<file path="config.mk">
export PLATFORM = asap7
export DESIGN_NAME = traffic_light_ctrl_n
export DESIGN_NICKNAME = d
export VERILOG_FILES = /design/src/rtl/traffic_pkg.sv /design/src/rtl/traffic_light_ctrl_n_tick_sync.sv /design/src/rtl/traffic_light_ctrl_n.sv
export SDC_FILE = /design/constraint.sdc
export NUM_CORES = 1
export LEC_CHECK = 0
export BUFFER_PORTS_ARGS = -buffer_cell BUFx2_ASAP7_75t_R
export CAP_MARGIN = 10
export CORE_ASPECT_RATIO = 2
export CORE_MARGIN = 1
export CORE_UTILIZATION = 40
export CORNER = BC
export CTS_CLUSTER_SIZE = 28
export DETAILED_ROUTE_END_ITERATION = 6
export HOLD_SLACK_MARGIN = 12.0
export PLACE_DENSITY = 0.59
export SETUP_SLACK_MARGIN = 20.0
export SLEW_MARGIN = 40
export SYNTH_ARGS = -nofsm -noshare
export SYNTH_HDL_FRONTEND = slang
export SYNTH_SLANG_ARGS = --single-unit
</file>
<file path="constraint.sdc">
# times in ps, capacitances in fF
create_clock -name pixelclk -period 279 [get_ports pixelclk]
set_clock_uncertainty 10 [all_clocks]
set_input_delay 55.8 -clock pixelclk [delete_from_list [all_inputs] [get_ports pixelclk]]
set_output_delay 55.8 -clock pixelclk [all_outputs]
set_load 3 [all_outputs]
</file>
<file path="src/rtl/traffic_pkg.sv">
// Shared types and constants for the N-direction traffic-light sequencer.
// Lamp-to-VGA encodings plus a constant-function clog2 for sizing.
package traffic_pkg;

    typedef enum logic [1:0] {
        ALLRED = 2'd0,
        GREEN  = 2'd1,
        YELLOW = 2'd2,
        FLASH  = 2'd3
    } state_e;

    localparam logic [2:0] COLOR_RED = 3'b100;
    localparam logic [2:0] COLOR_YEL = 3'b110;
    localparam logic [2:0] COLOR_GRN = 3'b010;
    localparam logic [2:0] COLOR_OFF = 3'b000;

    localparam logic [2:0] SQ_RED = 3'b001;
    localparam logic [2:0] SQ_YEL = 3'b010;
    localparam logic [2:0] SQ_GRN = 3'b100;
    localparam logic [2:0] SQ_OFF = 3'b000;

    function automatic int clog2(input int value);
        int r;
        r = 0;
        for (int v = value - 1; v > 0; v = v >> 1) begin
            r++;
        end
        return r;
    endfunction

endpackage

</file>
<file path="src/rtl/traffic_light_ctrl_n_tick_sync.sv">
// Two-flop synchroniser for the slow timing strobe plus a rising-edge detector.
// tick_o is high for exactly one clk cycle per strobe rise.
module tick_sync (
    input  logic clk,
    input  logic rst,
    input  logic strobe_i,
    output logic tick_o
);

    logic meta_q;
    logic sync_q;
    logic prev_q;

    always_ff @(posedge clk or posedge rst) begin
        if (rst) begin
            meta_q <= 1'b0;
            sync_q <= 1'b0;
            prev_q <= 1'b0;
        end else begin
            meta_q <= strobe_i;
            sync_q <= meta_q;
            prev_q <= sync_q;
        end
    end

    // Combinational edge so the FSM update lands on the third clock after the rise.
    assign tick_o = sync_q & ~prev_q;

endmodule

</file>
<file path="src/rtl/traffic_light_ctrl_n.sv">
// N-direction round-robin traffic-light sequencer with all-red clearance,
// latched pedestrian green extension, flash mode and a direction-0 VGA indicator.
module traffic_light_ctrl_n
    import traffic_pkg::*;
#(
    parameter int N_DIR     = 2,
    parameter int GREEN_T   = 39,
    parameter int YELLOW_T  = 13,
    parameter int ALLRED_T  = 5,
    parameter int PED_EXT_T = 20,
    parameter int CNT_W     = 8
) (
    input  logic             pixelclk,
    input  logic             rst,
    input  logic             clk_5Hz,
    input  logic             mode_flash,
    input  logic [N_DIR-1:0] ped_req,
    output logic [N_DIR-1:0] lamp_r,
    output logic [N_DIR-1:0] lamp_y,
    output logic [N_DIR-1:0] lamp_g,
    output logic [2:0]       active_dir,
    output logic [N_DIR-1:0] ped_ack,
    output logic [2:0]       color,
    output logic [2:0]       squares
);

    localparam int DIR_W = (clog2(N_DIR) < 1) ? 1 : clog2(N_DIR);
    typedef logic [DIR_W-1:0] dir_t;

    logic             tick;
    state_e           state_q, state_d;
    logic [CNT_W-1:0] cnt_q, cnt_d;
    dir_t             dir_q, dir_d;
    dir_t             next_dir;
    logic             ext_q, ext_d;
    logic             flash_y_q, flash_y_d;
    logic [N_DIR-1:0] latch_q, latch_d;
    logic [N_DIR-1:0] ack_q, ack_d;
    logic [2:0]       color_q, color_d;
    logic [2:0]       squares_q, squares_d;
    logic             enter_green;
    logic [CNT_W-1:0] green_last;

    tick_sync u_tick_sync (
        .clk      (pixelclk),
        .rst      (rst),
        .strobe_i (clk_5Hz),
        .tick_o   (tick)
    );

    assign next_dir   = (dir_q == dir_t'(N_DIR - 1)) ? '0 : dir_q + 1'b1;
    assign green_last = ext_q ? CNT_W'(GREEN_T + PED_EXT_T - 1) : CNT_W'(GREEN_T - 1);

    always_comb begin
        state_d     = state_q;
        cnt_d       = cnt_q;
        dir_d       = dir_q;
        ext_d       = ext_q;
        flash_y_d   = flash_y_q;
        enter_green = 1'b0;
        if (tick) begin
            cnt_d = cnt_q + 1'b1;
            unique case (state_q)
                ALLRED: begin
                    if (cnt_q == CNT_W'(ALLRED_T - 1)) begin
                        cnt_d = '0;
                        if (mode_flash) begin
                            state_d   = FLASH;
                            flash_y_d = 1'b1;
                        end else begin
                            state_d     = GREEN;
                            dir_d       = next_dir;
                            ext_d       = latch_q[next_dir];
                            enter_green = 1'b1;
                        end
                    end
                end
                GREEN: begin
                    // A flash request cuts green short but always via full yellow and all-red.
                    if (mode_flash || cnt_q == green_last) begin
                        state_d = YELLOW;
                        cnt_d   = '0;
                    end
                end
                YELLOW: begin
                    if (cnt_q == CNT_W'(YELLOW_T - 1)) begin
                        state_d = ALLRED;
                        cnt_d   = '0;
                    end
                end
                FLASH: begin
                    cnt_d = '0;
                    if (!mode_flash) begin
                        state_d = ALLRED;
                    end else begin
                        flash_y_d = ~flash_y_q;
                    end
                end
                default: begin
                    state_d = ALLRED;
                    cnt_d   = '0;
                end
            endcase
        end
    end

    generate
        for (genvar gi = 0; gi < N_DIR; gi++) begin : g_dir
            logic served_now;
            logic owns;
            assign served_now = enter_green && (next_dir == dir_t'(gi));
            assign owns       = (dir_q == dir_t'(gi));
            // A request arriving in the serving cycle survives for the next round.
            assign latch_d[gi] = ped_req[gi] | (latch_q[gi] & ~served_now);
            assign ack_d[gi]   = served_now & latch_q[gi];

            assign lamp_r[gi] = (state_q == ALLRED) ||
                                ((state_q == GREEN || state_q == YELLOW) && !owns);
            assign lamp_y[gi] = ((state_q == FLASH) && flash_y_q) ||
                                ((state_q == YELLOW) && owns);
            assign lamp_g[gi] = (state_q == GREEN) && owns;
        end
    endgenerate

    always_comb begin
        color_d   = COLOR_OFF;
        squares_d = SQ_OFF;
        if (lamp_r[0]) begin
            color_d   = COLOR_RED;
            squares_d = SQ_RED;
        end else if (lamp_y[0]) begin
            color_d   = COLOR_YEL;
            squares_d = SQ_YEL;
        end else if (lamp_g[0]) begin
            color_d   = COLOR_GRN;
            squares_d = SQ_GRN;
        end
    end

    always_comb begin
        active_dir              = '0;
        active_dir[DIR_W-1:0]   = dir_q;
    end

    assign ped_ack = ack_q;
    assign color   = color_q;
    assign squares = squares_q;

    always_ff @(posedge pixelclk or posedge rst) begin
        if (rst) begin
            state_q   <= ALLRED;
            cnt_q     <= '0;
            dir_q     <= dir_t'(N_DIR - 1);
            ext_q     <= 1'b0;
            flash_y_q <= 1'b0;
            latch_q   <= '0;
            ack_q     <= '0;
            color_q   <= COLOR_RED;
            squares_q <= SQ_RED;
        end else begin
            state_q   <= state_d;
            cnt_q     <= cnt_d;
            dir_q     <= dir_d;
            ext_q     <= ext_d;
            flash_y_q <= flash_y_d;
            latch_q   <= latch_d;
            ack_q     <= ack_d;
            color_q   <= color_d;
            squares_q <= squares_d;
        end
    end

endmodule
</file>
[Word-level counts from Yosys, hierarchy flattened]
Index checks and enable logic that the tools add are counted.
Operators by class
  add/sub/neg operators: 2
  $lt $le $gt $ge: 1
  eq/ne operators: 12
  multiplexer cells: 28
  bitwise operators: 14
  reduce and logical (&&, ||, !) cells: 21
Operator list (number)
  8-bit case mux with 4 select lines: 1
  8-bit 2-to-1 mux: 3
  3-bit 2-to-1 mux: 5
  2-bit 2-to-1 mux: 6
  2-bit inequality test (second input constant): 6
  1-bit 2-to-1 mux: 10
  5-bit AND reduction: 2
  1-bit logical AND: 9
  8-bit by 1-bit adder with 8-bit output (second input constant): 1
  8-bit by 3-bit equality test with 1-bit output (second input constant): 1
  8-bit by 4-bit equality test with 1-bit output (second input constant): 1
  8-bit by 6-bit equality test with 1-bit output: 1
  2-bit case mux with 4 select lines: 1
  1-bit inverter: 7
  1-bit logical OR: 6
  1-bit AND: 5
  5-bit 2-to-1 mux: 1
  2-bit equality test (second input constant): 2
  4-bit AND reduction: 1
  2-bit by 1-bit equality test with 1-bit output (second input constant): 1
  2-bit zero test: 1
  1-bit by 2-bit less-than comparator with 1-bit output (second input constant): 1
  1-bit OR: 2
  1-bit case mux with 2 select lines: 1
  other kinds (3): 3
Storage, ports and cells
  bits in registers: 26
  output and inout port bits: 17

[Longest topological paths before layout]
Gate-level depths: netlist (run 1).
  word-level depth: 8
  mapped depth: 6
  gate-level depth less buffers: 5

[Hierarchy]
From an unflattened synthesis (run 1), not the netlist that was laid out.
Second synthesis, totals
  cell total of the unflattened synthesis: 137
  area, all modules: 20.616 um^2
By module, submodules not included
  traffic_light_ctrl_n: instances 1, cells each 129, area an instance 19.129 um^2
  tick_sync: instances 1, cells each 8, area an instance 1.487 um^2

[Worst setup path after synthesis (run 1)]
OpenSTA, ideal clock, no wires.
  path type: reg-to-reg
  start point: reg cnt_q[0]
  end point: reg cnt_q[7]
  arrival: 184.4 ps
  slack: 70.0 ps
  stages on the path, launching flop included: 7
  period minus slack after synthesis: 209.0 ps
  cell sequence: DFFASRHQNx1 BUFx6f OR3x1 OR5x1 OR3x1 XOR2x2 AND2x4
On the way
  word-level cells in the longest chain between the ends: 4
Ends and longest elaborated chain
  start, declared: line traffic_light_ctrl_n.sv:32  | logic [CNT_W-1:0] cnt_q, cnt_d;
  start signal, assigned: line traffic_light_ctrl_n.sv:162  | cnt_q <= cnt_d;
  branches (longest 3 deep; another with 8-bit by 1-bit adder with 8-bit output)
  8-bit case mux with 4 select lines (*): line traffic_light_ctrl_n.sv:63  | unique case (state_q)
Mark *: on every way between the ends.
A chain may end at the register's enable or synchronous reset.

[Final worst setup path (run 1)]
  start point: reg dir_q
  end point: out lamp_r[0]
On the way
  word-level cells in the longest chain between the ends: 2
Ends and longest elaborated chain
  start, declared: line traffic_light_ctrl_n.sv:33  | dir_t dir_q, dir_d;
  start signal, assigned: line traffic_light_ctrl_n.sv:153  | dir_q <= dir_t'(N_DIR - 1);
  start signal, assigned: line traffic_light_ctrl_n.sv:163  | dir_q <= dir_d;
  1-bit logical AND: line traffic_light_ctrl_n.sv:118  | ((state_q == GREEN || state_q == YELLOW) && !owns);
  1-bit logical OR: line traffic_light_ctrl_n.sv:117  | assign lamp_r[gi] = (state_q == ALLRED) ||
  end, declared: line traffic_light_ctrl_n.sv:18  | output logic [N_DIR-1:0] lamp_r,
No other way between the ends.

==> results of run 1 <==
## cell type report
cell class                 instances  area, um2  area share [%]
clock buffer                       4      0.292            1.23
tap                               72       2.10            8.88
tie                               28       1.22            5.18
timing repair buffer              22       1.63            6.91
sequential                        25       9.48            40.1
inverter                          20      0.875            3.70
multi-input combinational         72       8.03            34.0
## metal layers
metal	vias up	global-route usage [%]
M1	474	-
M2	663	9.55
M3	51	9.60
M4	20	0.999
M5	0	2.70
M6	0	0
M7	-	0
## cell usage after synthesis, types with 3 or more instances
library cell  count
XOR2x2            3
INVx1            20
NAND2x1           6
OR3x1             5
NOR2x1            4
AND2x2            4
OAI21x1           3
AO21x1            9
DFFASRHQNx1      25
AND3x1            9
AO21x2            3
BUFx2             7
OR2x2             3
## state kept, by name, summed over array words and instances, names as in the netlist, 2 cells and up
register and flops:
squares 3, latch_q 2, state_q 2, color 2, ped_ack 2, cnt_q 8
## power by group
part	switching (mW)	internal (mW)
combinational	0.123	0.110
clock	0.0390	0.0193
sequential	0.0419	0.157
total	0.204	0.287
## how the worst max path moves through the flow
stage,slack (ps),cells past startpoint,endpoint
after global routing,21,3,lamp_r[0]
final,29,3,lamp_r[0]
after floorplan,70,6,cnt_q[7]
after global placement,58,5,cnt_q[7]
after CTS,27,3,lamp_r[0]
after detailed placement,56,5,cnt_q[7]
## cell families after synthesis
logic type	count (synthesis)	synth area share [%]
AOI/OAI and AO/OA	24	14.0
xor gates and xnor gates	5	4.17
adders and majority gates	2	1.37
buffers and inverters	29	8.42
DFF	25	49.3
other	2	0.455
and+or+nand+nor	41	22.3
## what timing repair did
action                                 CTS  global route
setup buffers                            0             0
endpoints found under the hold margin    1             0
hold buffers                             1             0
## placed cells by master (no fill, tap or decap), drive strengths merged
cell type,netlist,routed
AND5,3,3
OA21,2,2
NAND3,1,1
AO21,12,12
MAJ,2,2
AND3,9,9
NOR3,1,1
INV,20,20
AND2,5,5
XOR2,3,3
OA211,1,1
AO221,1,1
TIEHI,1,25
AND4,2,2
OAI21,3,3
AOI21,2,2
OA22,1,1
AO31,1,1
NOR2,4,4
AOI22,1,1
TIELO,1,3
NAND2,6,6
OR5,1,1
XNOR2,2,2
OR3,6,6
DFFASRHQN,25,25
BUF,9,26
OR2,3,3
==> summary.md, run 1 <==
| Metric | Value |
|---|---|
| Setup WS pre-CTS | 56.2 ps |
| IO Port Bufs | 19 |
| Synth area leader | DFFASRHQNx1 |
| # setup viols final | 0 |
| Reg2reg setup slack | 53 ps |
| Final net count | 178 |
| Deepest clock path buffer count | 2 |
| DR vias | 1,208 |
| Unrepaired setup endpoints after global routing | false |
| DR WL/cell | 1.19 um |
| Yosys cell types | 34 |
| Drc violations | 0 |
| Max Clk Rate | 4.00 GHz |
| Antenna diode count | 0 |
| DP HPWL | 232 um |
| First-pass GRT wire length | 497 um |
| Worst hold start | clk_5Hz |
| Min cycle time layout | 250 ps |
| Detailed Routing Iterations Pass 1 | 2 |
| CP peak stage delay | 69 ps |
| Post-cts resize count | 0 |
| Layout filler cell count | 266 |
| Synthesized cell area | 19.2 um2 |
| # Max-Cap Violations | 0 |
| M4 WL | 12 um |
| Endpoint type of the worst setup path | primary output |
| Setup ws final | 29.0 ps |
| Critical path arrival | 184 ps |
| Crit path kind | flop to primary output |
| R2R depth | 5 |
| Clk slew on worst S/H paths | 29 ps |
| Synth top area share | 49.3% |
| Die footprint | 81.4 um2 |
| Largest net degree at the start of global routing | 14 |
| Root Buffer | BUFx2 |
| VDD IR max | 6900 uV |
| Slew HR | 74.1% |
| #FFs+latches synth | 25 |
| Final worst path period share | 89.6% |
| WL M3 | 155 um |
| Layout area overhead | 23.0% |
| Yosys warns | 1 |
| Number of global-route vias before repair | 1,168 |
| Antenna Nets Post-Route | 0 |
| Core Util, Final | 50.0% |
| Tot Pwr | 0.490 mW |
| Via density per instance | 4.97 |
| M2 Routed Length | 105 um |
| IO Pins | 23 |
| GRT Total Usage | 4.67% |
| Die Y | 11.8 um |
| RR Startpoint | cnt_q[0] |
| Row count | 36 |
| Crit start category | flop |
| Worst Hold Path Cells | 2 |
| CP startpoint | dir_q |
| Cell Pwr Density | 20,800 nW/um2 |
| Die width | 6.90 um |
| Top cells by area, synth | DFFASRHQNx1, INVx1, AND3x1, AO21x1, NAND2x1 |
| Final slew viol count | 0 |
| Syn avg cell area | 0.150 um2 |
| Share of layout cells above drive strength 1 | 31.0% |
| Post-Syn Instances | 128 |
| Final hold vios | 0 |
| Status | finished clean |
| Hold Crit Class | primary input to flop |
| Clock Sinks | 25 |
| Num CTS Buffers | 3 |
| DRT Wirelength | 289 um |
| Fin Hold WS | 17.0 ps |
| DR top layer | M5 |
| Final instance area | 23.6 um2 |
| Worst slew pin tran | 82.9 ps |
| DP Cell Count | 238 |
| CP max-delay cell | DFFASRHQNx1 |
| Share of synthesized registers carrying an async set or reset | 100% |
| CTS H-tree depth | 1 |
| 1st-iter DRT viols | 25 |
| Final setup TNS | 0 ps |
| Initial cell density of the core | 40.7% |
| RR Endpoint | cnt_q[7] |
| CP top delay family | flip-flops |
| Post-synthesis sequential area ratio | 49.3% |
| GP Congestion | 0.493 |
| WP buf/inv | 2 |
| Critical Path RT | 213 ps |
| Worst skew pair latency | 36 ps |
| Dpl cell area | 23.3 um2 |
| Cell Chain, Critical Path | INVx1 -> MAJx2 -> BUFx2 |
| Hold Crit Endpoint | u_tick_sync.meta_q |
| CORE AREA | 47.2 um2 |
| Crit Path Max Fanout | 9 |
| Leading register cell type out of synthesis | DFFASRHQNx1 |
| P_leak | 10.5 nW |
| CTS tree | done |
| Congestion Overflow GR | 0 |
| Final Non-Filler Cells | 243 |
Note: power is estimated with default switching activity, not from simulation.
==> inputs of run 2 (changes only) <==
--- a/config.mk
+++ b/config.mk
@@ -11,6 +11,7 @@
 export CORE_MARGIN = 1
 export CORE_UTILIZATION = 40
 export CORNER = BC
+export CTS_BUF_LIST = BUFx4_ASAP7_75t_R BUFx8_ASAP7_75t_R
 export CTS_CLUSTER_SIZE = 28
 export DETAILED_ROUTE_END_ITERATION = 6
 export HOLD_SLACK_MARGIN = 12.0
==> summary.md, run 2 (synthesis results as in run 1) <==
| Metric | Value |
|---|---|
| Status | finished clean |
| P_leak | 10.6 nW |
| Max Clk Rate | 3.98 GHz |
| Number of global-route vias before repair | 1,171 |
| Antenna Nets Post-Route | 0 |
| Hold Crit Class | primary input to flop |
| CORE AREA | 47.2 um2 |
| DRT Wirelength | 289 um |
| Layout area overhead | 23.6% |
| Congestion Overflow GR | 0 |
| Critical Path RT | 213 ps |
| GP Congestion | 0.493 |
| Die width | 6.90 um |
| Die footprint | 81.4 um2 |
| WL M3 | 155 um |
| Row count | 36 |
| First-pass GRT wire length | 497 um |
| DP HPWL | 232 um |
| Max reg flops | 8 |
| Detailed Routing Iterations Pass 1 | 2 |
| Crit start category | flop |
| Final worst path period share | 90.1% |
| Final setup TNS | 0 ps |
| DR vias | 1,207 |
| Slew HR | 74.1% |
| Antenna diode count | 0 |
| Worst skew pair latency | 40 ps |
| Via density per instance | 4.97 |
| Post-cts resize count | 0 |
| Crit path kind | flop to primary output |
| Initial cell density of the core | 40.7% |
| Clk slew on worst S/H paths | 18 ps |
| Unrepaired setup endpoints after global routing | false |
| Largest net degree at the start of global routing | 14 |
| Critical path arrival | 186 ps |
| Worst slew pin tran | 82.9 ps |
| Root Buffer | BUFx4 |
| Final net count | 178 |
| Die Y | 11.8 um |
| Share of layout cells above drive strength 1 | 31.0% |
| Layout filler cell count | 264 |
| Clock Sinks | 25 |
| Biggest register | cnt_q |
| M4 WL | 12 um |
| 1st-iter DRT viols | 25 |
| Min cycle time layout | 251 ps |
| Commonest cells after routing, fill and taps aside | DFFASRHQNx1, TIEHIx1, INVx1, BUFx2 |
| Final slew viol count | 0 |
| Deepest clock path buffer count | 2 |
| IO Port Bufs | 19 |
| # setup viols final | 0 |
| Final hold vios | 0 |
| CTS tree | done |
| VDD IR max | 7310 uV |
| DR WL/cell | 1.19 um |
| Crit Path Max Fanout | 9 |
| IO Pins | 23 |
| Drc violations | 0 |
| Core Util, Final | 50.3% |
| CTS H-tree depth | 1 |
| # Max-Cap Violations | 0 |
| Num CTS Buffers | 3 |
| Cell Pwr Density | 21,300 nW/um2 |
| Endpoint type of the worst setup path | primary output |
| M2 Routed Length | 105 um |
| GRT Total Usage | 4.67% |
-- run 2: worst paths after layout --
kind                                          from            endpoint  slack [ps]  depth (start not counted)
worst max-delay path                         dir_q           lamp_r[0]          28                          3
worst min-delay path                       clk_5Hz  u_tick_sync.meta_q          15                          2
worst max register to register            cnt_q[0]            cnt_q[7]          54                          5
worst min register to register  u_tick_sync.meta_q  u_tick_sync.sync_q          22                          1
max in group asynchronous                      rst          squares[0]         174                          3
min in group asynchronous                      rst          ped_ack[0]          21                          2
-- run 2: repair_timing --
| action | 4_1_cts | 5_1_grt |
|---|---|---|
| setup buffers | 0 | 0 |
| hold buffers | 1 | 0 |
| endpoints found under the setup margin | 0 | 0 |
| hold endpoints to repair | 1 | 0 |
-- run 2: layer usage --
metal	vias up	part of all wire, %	GRT usage [%]
M7	-	0	0
M6	0	0	0
M5	0	5.5	2.70
M4	20	4.2	0.999
M3	53	54	9.60
M2	660	36	9.55
M1	474	-	-
-- run 2: cell type report --
type	count	area, um2	share of cell area (%)
Sequential cell	25	9.48	39.9
Multi-Input combinational cell	72	8.03	33.8
Tap cell	72	2.10	8.84
Timing Repair Buffer	22	1.63	6.88
Tie cell	28	1.22	5.16
Inverter	20	0.875	3.68
Clock buffer	4	0.408	1.72
-- run 2: power by group --
group          total [mW]  switching, mW  leakage [nW]  internal [mW]
sequential          0.199         0.0419          2.86          0.158
combinational       0.233          0.123          7.47          0.110
clock              0.0732         0.0387         0.304         0.0344
-- run 2: worst max-delay path, stage by stage (launching register included) --
cell	delay, ps
DFFASRHQNx1	67
INVx1	30
MAJx2	30
BUFx2	18
-- run 2: per-stage QoR --
| stage | cell area, um2 | power (mW) | instances | setup slack (ps) | hold slack [ps] |
|---|---|---|---|---|---|
| floorplan | 20.4 | 0.400 | 154 | 70.0 | 20.8 |
| global placement | 23.3 | 0.437 | 238 | 58.2 | 21.6 |
| detailed placement | 23.3 | 0.438 | 238 | 56.2 | 22.2 |
| finish | 23.8 | 0.506 | 243 | 27.6 | 14.8 |
| global route | 23.8 | 0.525 | 243 | 20.5 | 13.4 |
| CTS | 23.8 | 0.510 | 243 | 25.9 | 14.0 |
==> inputs of run 3 (changes only) <==
--- a/config.mk
+++ b/config.mk
@@ -15,7 +15,7 @@
 export CTS_CLUSTER_SIZE = 28
 export DETAILED_ROUTE_END_ITERATION = 6
 export HOLD_SLACK_MARGIN = 12.0
-export PLACE_DENSITY = 0.59
+export PLACE_DENSITY = 0.66
 export SETUP_SLACK_MARGIN = 20.0
 export SLEW_MARGIN = 40
 export SYNTH_ARGS = -nofsm -noshare
==> summary.md, run 3 (synthesis results as in run 1) <==
| Metric | Value |
|---|---|
| P_sw | 0.204 mW |
| Max reg flops | 8 |
| 1st-iter DRT viols | 14 |
| Layout area overhead | 24.5% |
| Critical path arrival | 180 ps |
| Switching portion of total power | 39.9% |
| Row count | 36 |
| DR vias | 1,234 |
| Final Non-Filler Cells | 245 |
| Deepest clock path buffer count | 2 |
| GRT Total Usage | 4.52% |
| Detailed Routing Iterations Pass 1 | 2 |
| RR Startpoint | cnt_q[0] |
| Number of global-route vias before repair | 1,137 |
| Antenna diode count | 0 |
| Endpoint type of the worst setup path | primary output |
| CORE AREA | 47.2 um2 |
| IO Port Bufs | 19 |
| Final net count | 180 |
| GP Congestion | 0.502 |
| Drc violations | 0 |
| Clock power frac | 14.2% |
| First-pass GRT wire length | 481 um |
| Hold Crit Class | primary input to flop |
| Final worst path period share | 88.2% |
| Largest net degree at the start of global routing | 16 |
| Commonest cells after routing, fill and taps aside | DFFASRHQNx1, TIEHIx1, INVx1, BUFx2 |
| IO Pins | 23 |
| # Max-Cap Violations | 0 |
| Final slew viol count | 0 |
| Num CTS Buffers | 3 |
| DRT Wirelength | 290 um |
| Root Buffer | BUFx4 |
| Gate power share | 47.5% |
| Die Y | 11.8 um |
| Worst slew pin tran | 99.3 ps |
| Crit start category | flop |
| Cell Pwr Density | 21,300 nW/um2 |
| P_leak | 10.8 nW |
| Sequential Power Share | 38.4% |
| Max Clk Rate | 4.06 GHz |
| Antenna Nets Post-Route | 0 |
| CP startpoint | state_q[1] |
| Clock Sinks | 25 |
| Clk slew on worst S/H paths | 19 ps |
| DP HPWL | 234 um |
| Final instance area | 23.9 um2 |
| Unrepaired setup endpoints after global routing | false |
| DP Cell Count | 238 |
| Worst hold start | ped_req[0] |
| Biggest register | cnt_q |
| Die width | 6.90 um |
| # setup viols final | 0 |
| Die footprint | 81.4 um2 |
| Initial cell density of the core | 40.7% |
| DR WL/cell | 1.18 um |
| Tot Pwr | 0.510 mW |
| CTS tree | done |
| Congestion Overflow GR | 0 |
| Layout filler cell count | 241 |
| Min cycle time layout | 246 ps |
| Final setup TNS | 0 ps |
| Worst skew pair latency | 40 ps |
| Status | finished clean |
| Pint | 0.306 mW |
| Post-cts resize count | 0 |
| Share of layout cells above drive strength 1 | 31.8% |
| Crit path kind | flop to primary output |
| Final hold vios | 0 |
| Crit Path Max Fanout | 11 |
| Core Util, Final | 50.6% |
| Dpl cell area | 23.3 um2 |
| Via density per instance | 5.04 |
| Critical Path RT | 213 ps |
| Slew HR | 69.0% |
| CTS H-tree depth | 1 |
| VDD IR max | 7580 uV |
[run 3: power by group through the flow]
stage | registers, mW | clock network (mW) | logic (mW)
final | 0.196 | 0.0722 | 0.242
after global routing | 0.199 | 0.0774 | 0.253
after CTS | 0.200 | 0.0748 | 0.235
after detailed placement | 0.204 | 0 | 0.235
after global placement | 0.203 | 0 | 0.233
after floorplan | 0.177 | 0 | 0.223
[run 3: layout make-up]
type	instances	area (um2)	area share, %
clock buffer	4	0.408	1.71
sequential	25	9.48	39.6
multi-input combinational	72	8.03	33.6
tap	72	2.10	8.78
tie	28	1.22	5.12
inverter	20	0.875	3.66
timing repair buffer	24	1.81	7.56
[run 3: final timing paths]
path	to	slack, ps	cells after the start
max	lamp_y[0]	33	3
min	latch_q[0]	15	2
max reg2reg	cnt_q[7]	55	5
min reg2reg	u_tick_sync.sync_q	22	1
max in group asynchronous	cnt_q[5]	176	3
min in group asynchronous	ped_ack[0]	25	2
[run 3: repair_timing]
action                     4_1_cts  5_1_grt
hold endpoints to repair         1        0
setup buffers                    0        2
hold buffers                     1        0
setup endpoints to repair        0        1
[run 3: worst max-delay path: stages (launching register included)]
cell	delay, ps
DFFASRHQNx1	71
AO21x1	30
AOI21x1	16
BUFx2	20
[run 3: metal layers]
layer / routed length, um / global-route usage (%) / vias to the layer above
M1: - / - / 478
M2: 100 / 9.23 / 673
M3: 154 / 9.30 / 64
M4: 18 / 1.10 / 19
M5: 16 / 2.50 / 0
M6: 0 / 0 / 0
M7: 0 / 0 / -
[run 3: per-stage QoR]
step | setup WS (ps) | hold WS, ps
3_5_place_dp | 56.7 | 21.7
3_3_place_gp | 58.6 | 21.4
2_1_floorplan | 70.0 | 20.8
6_report | 32.8 | 15.0
4_1_cts | 25.3 | 14.5
5_1_grt | 25.1 | 14.0
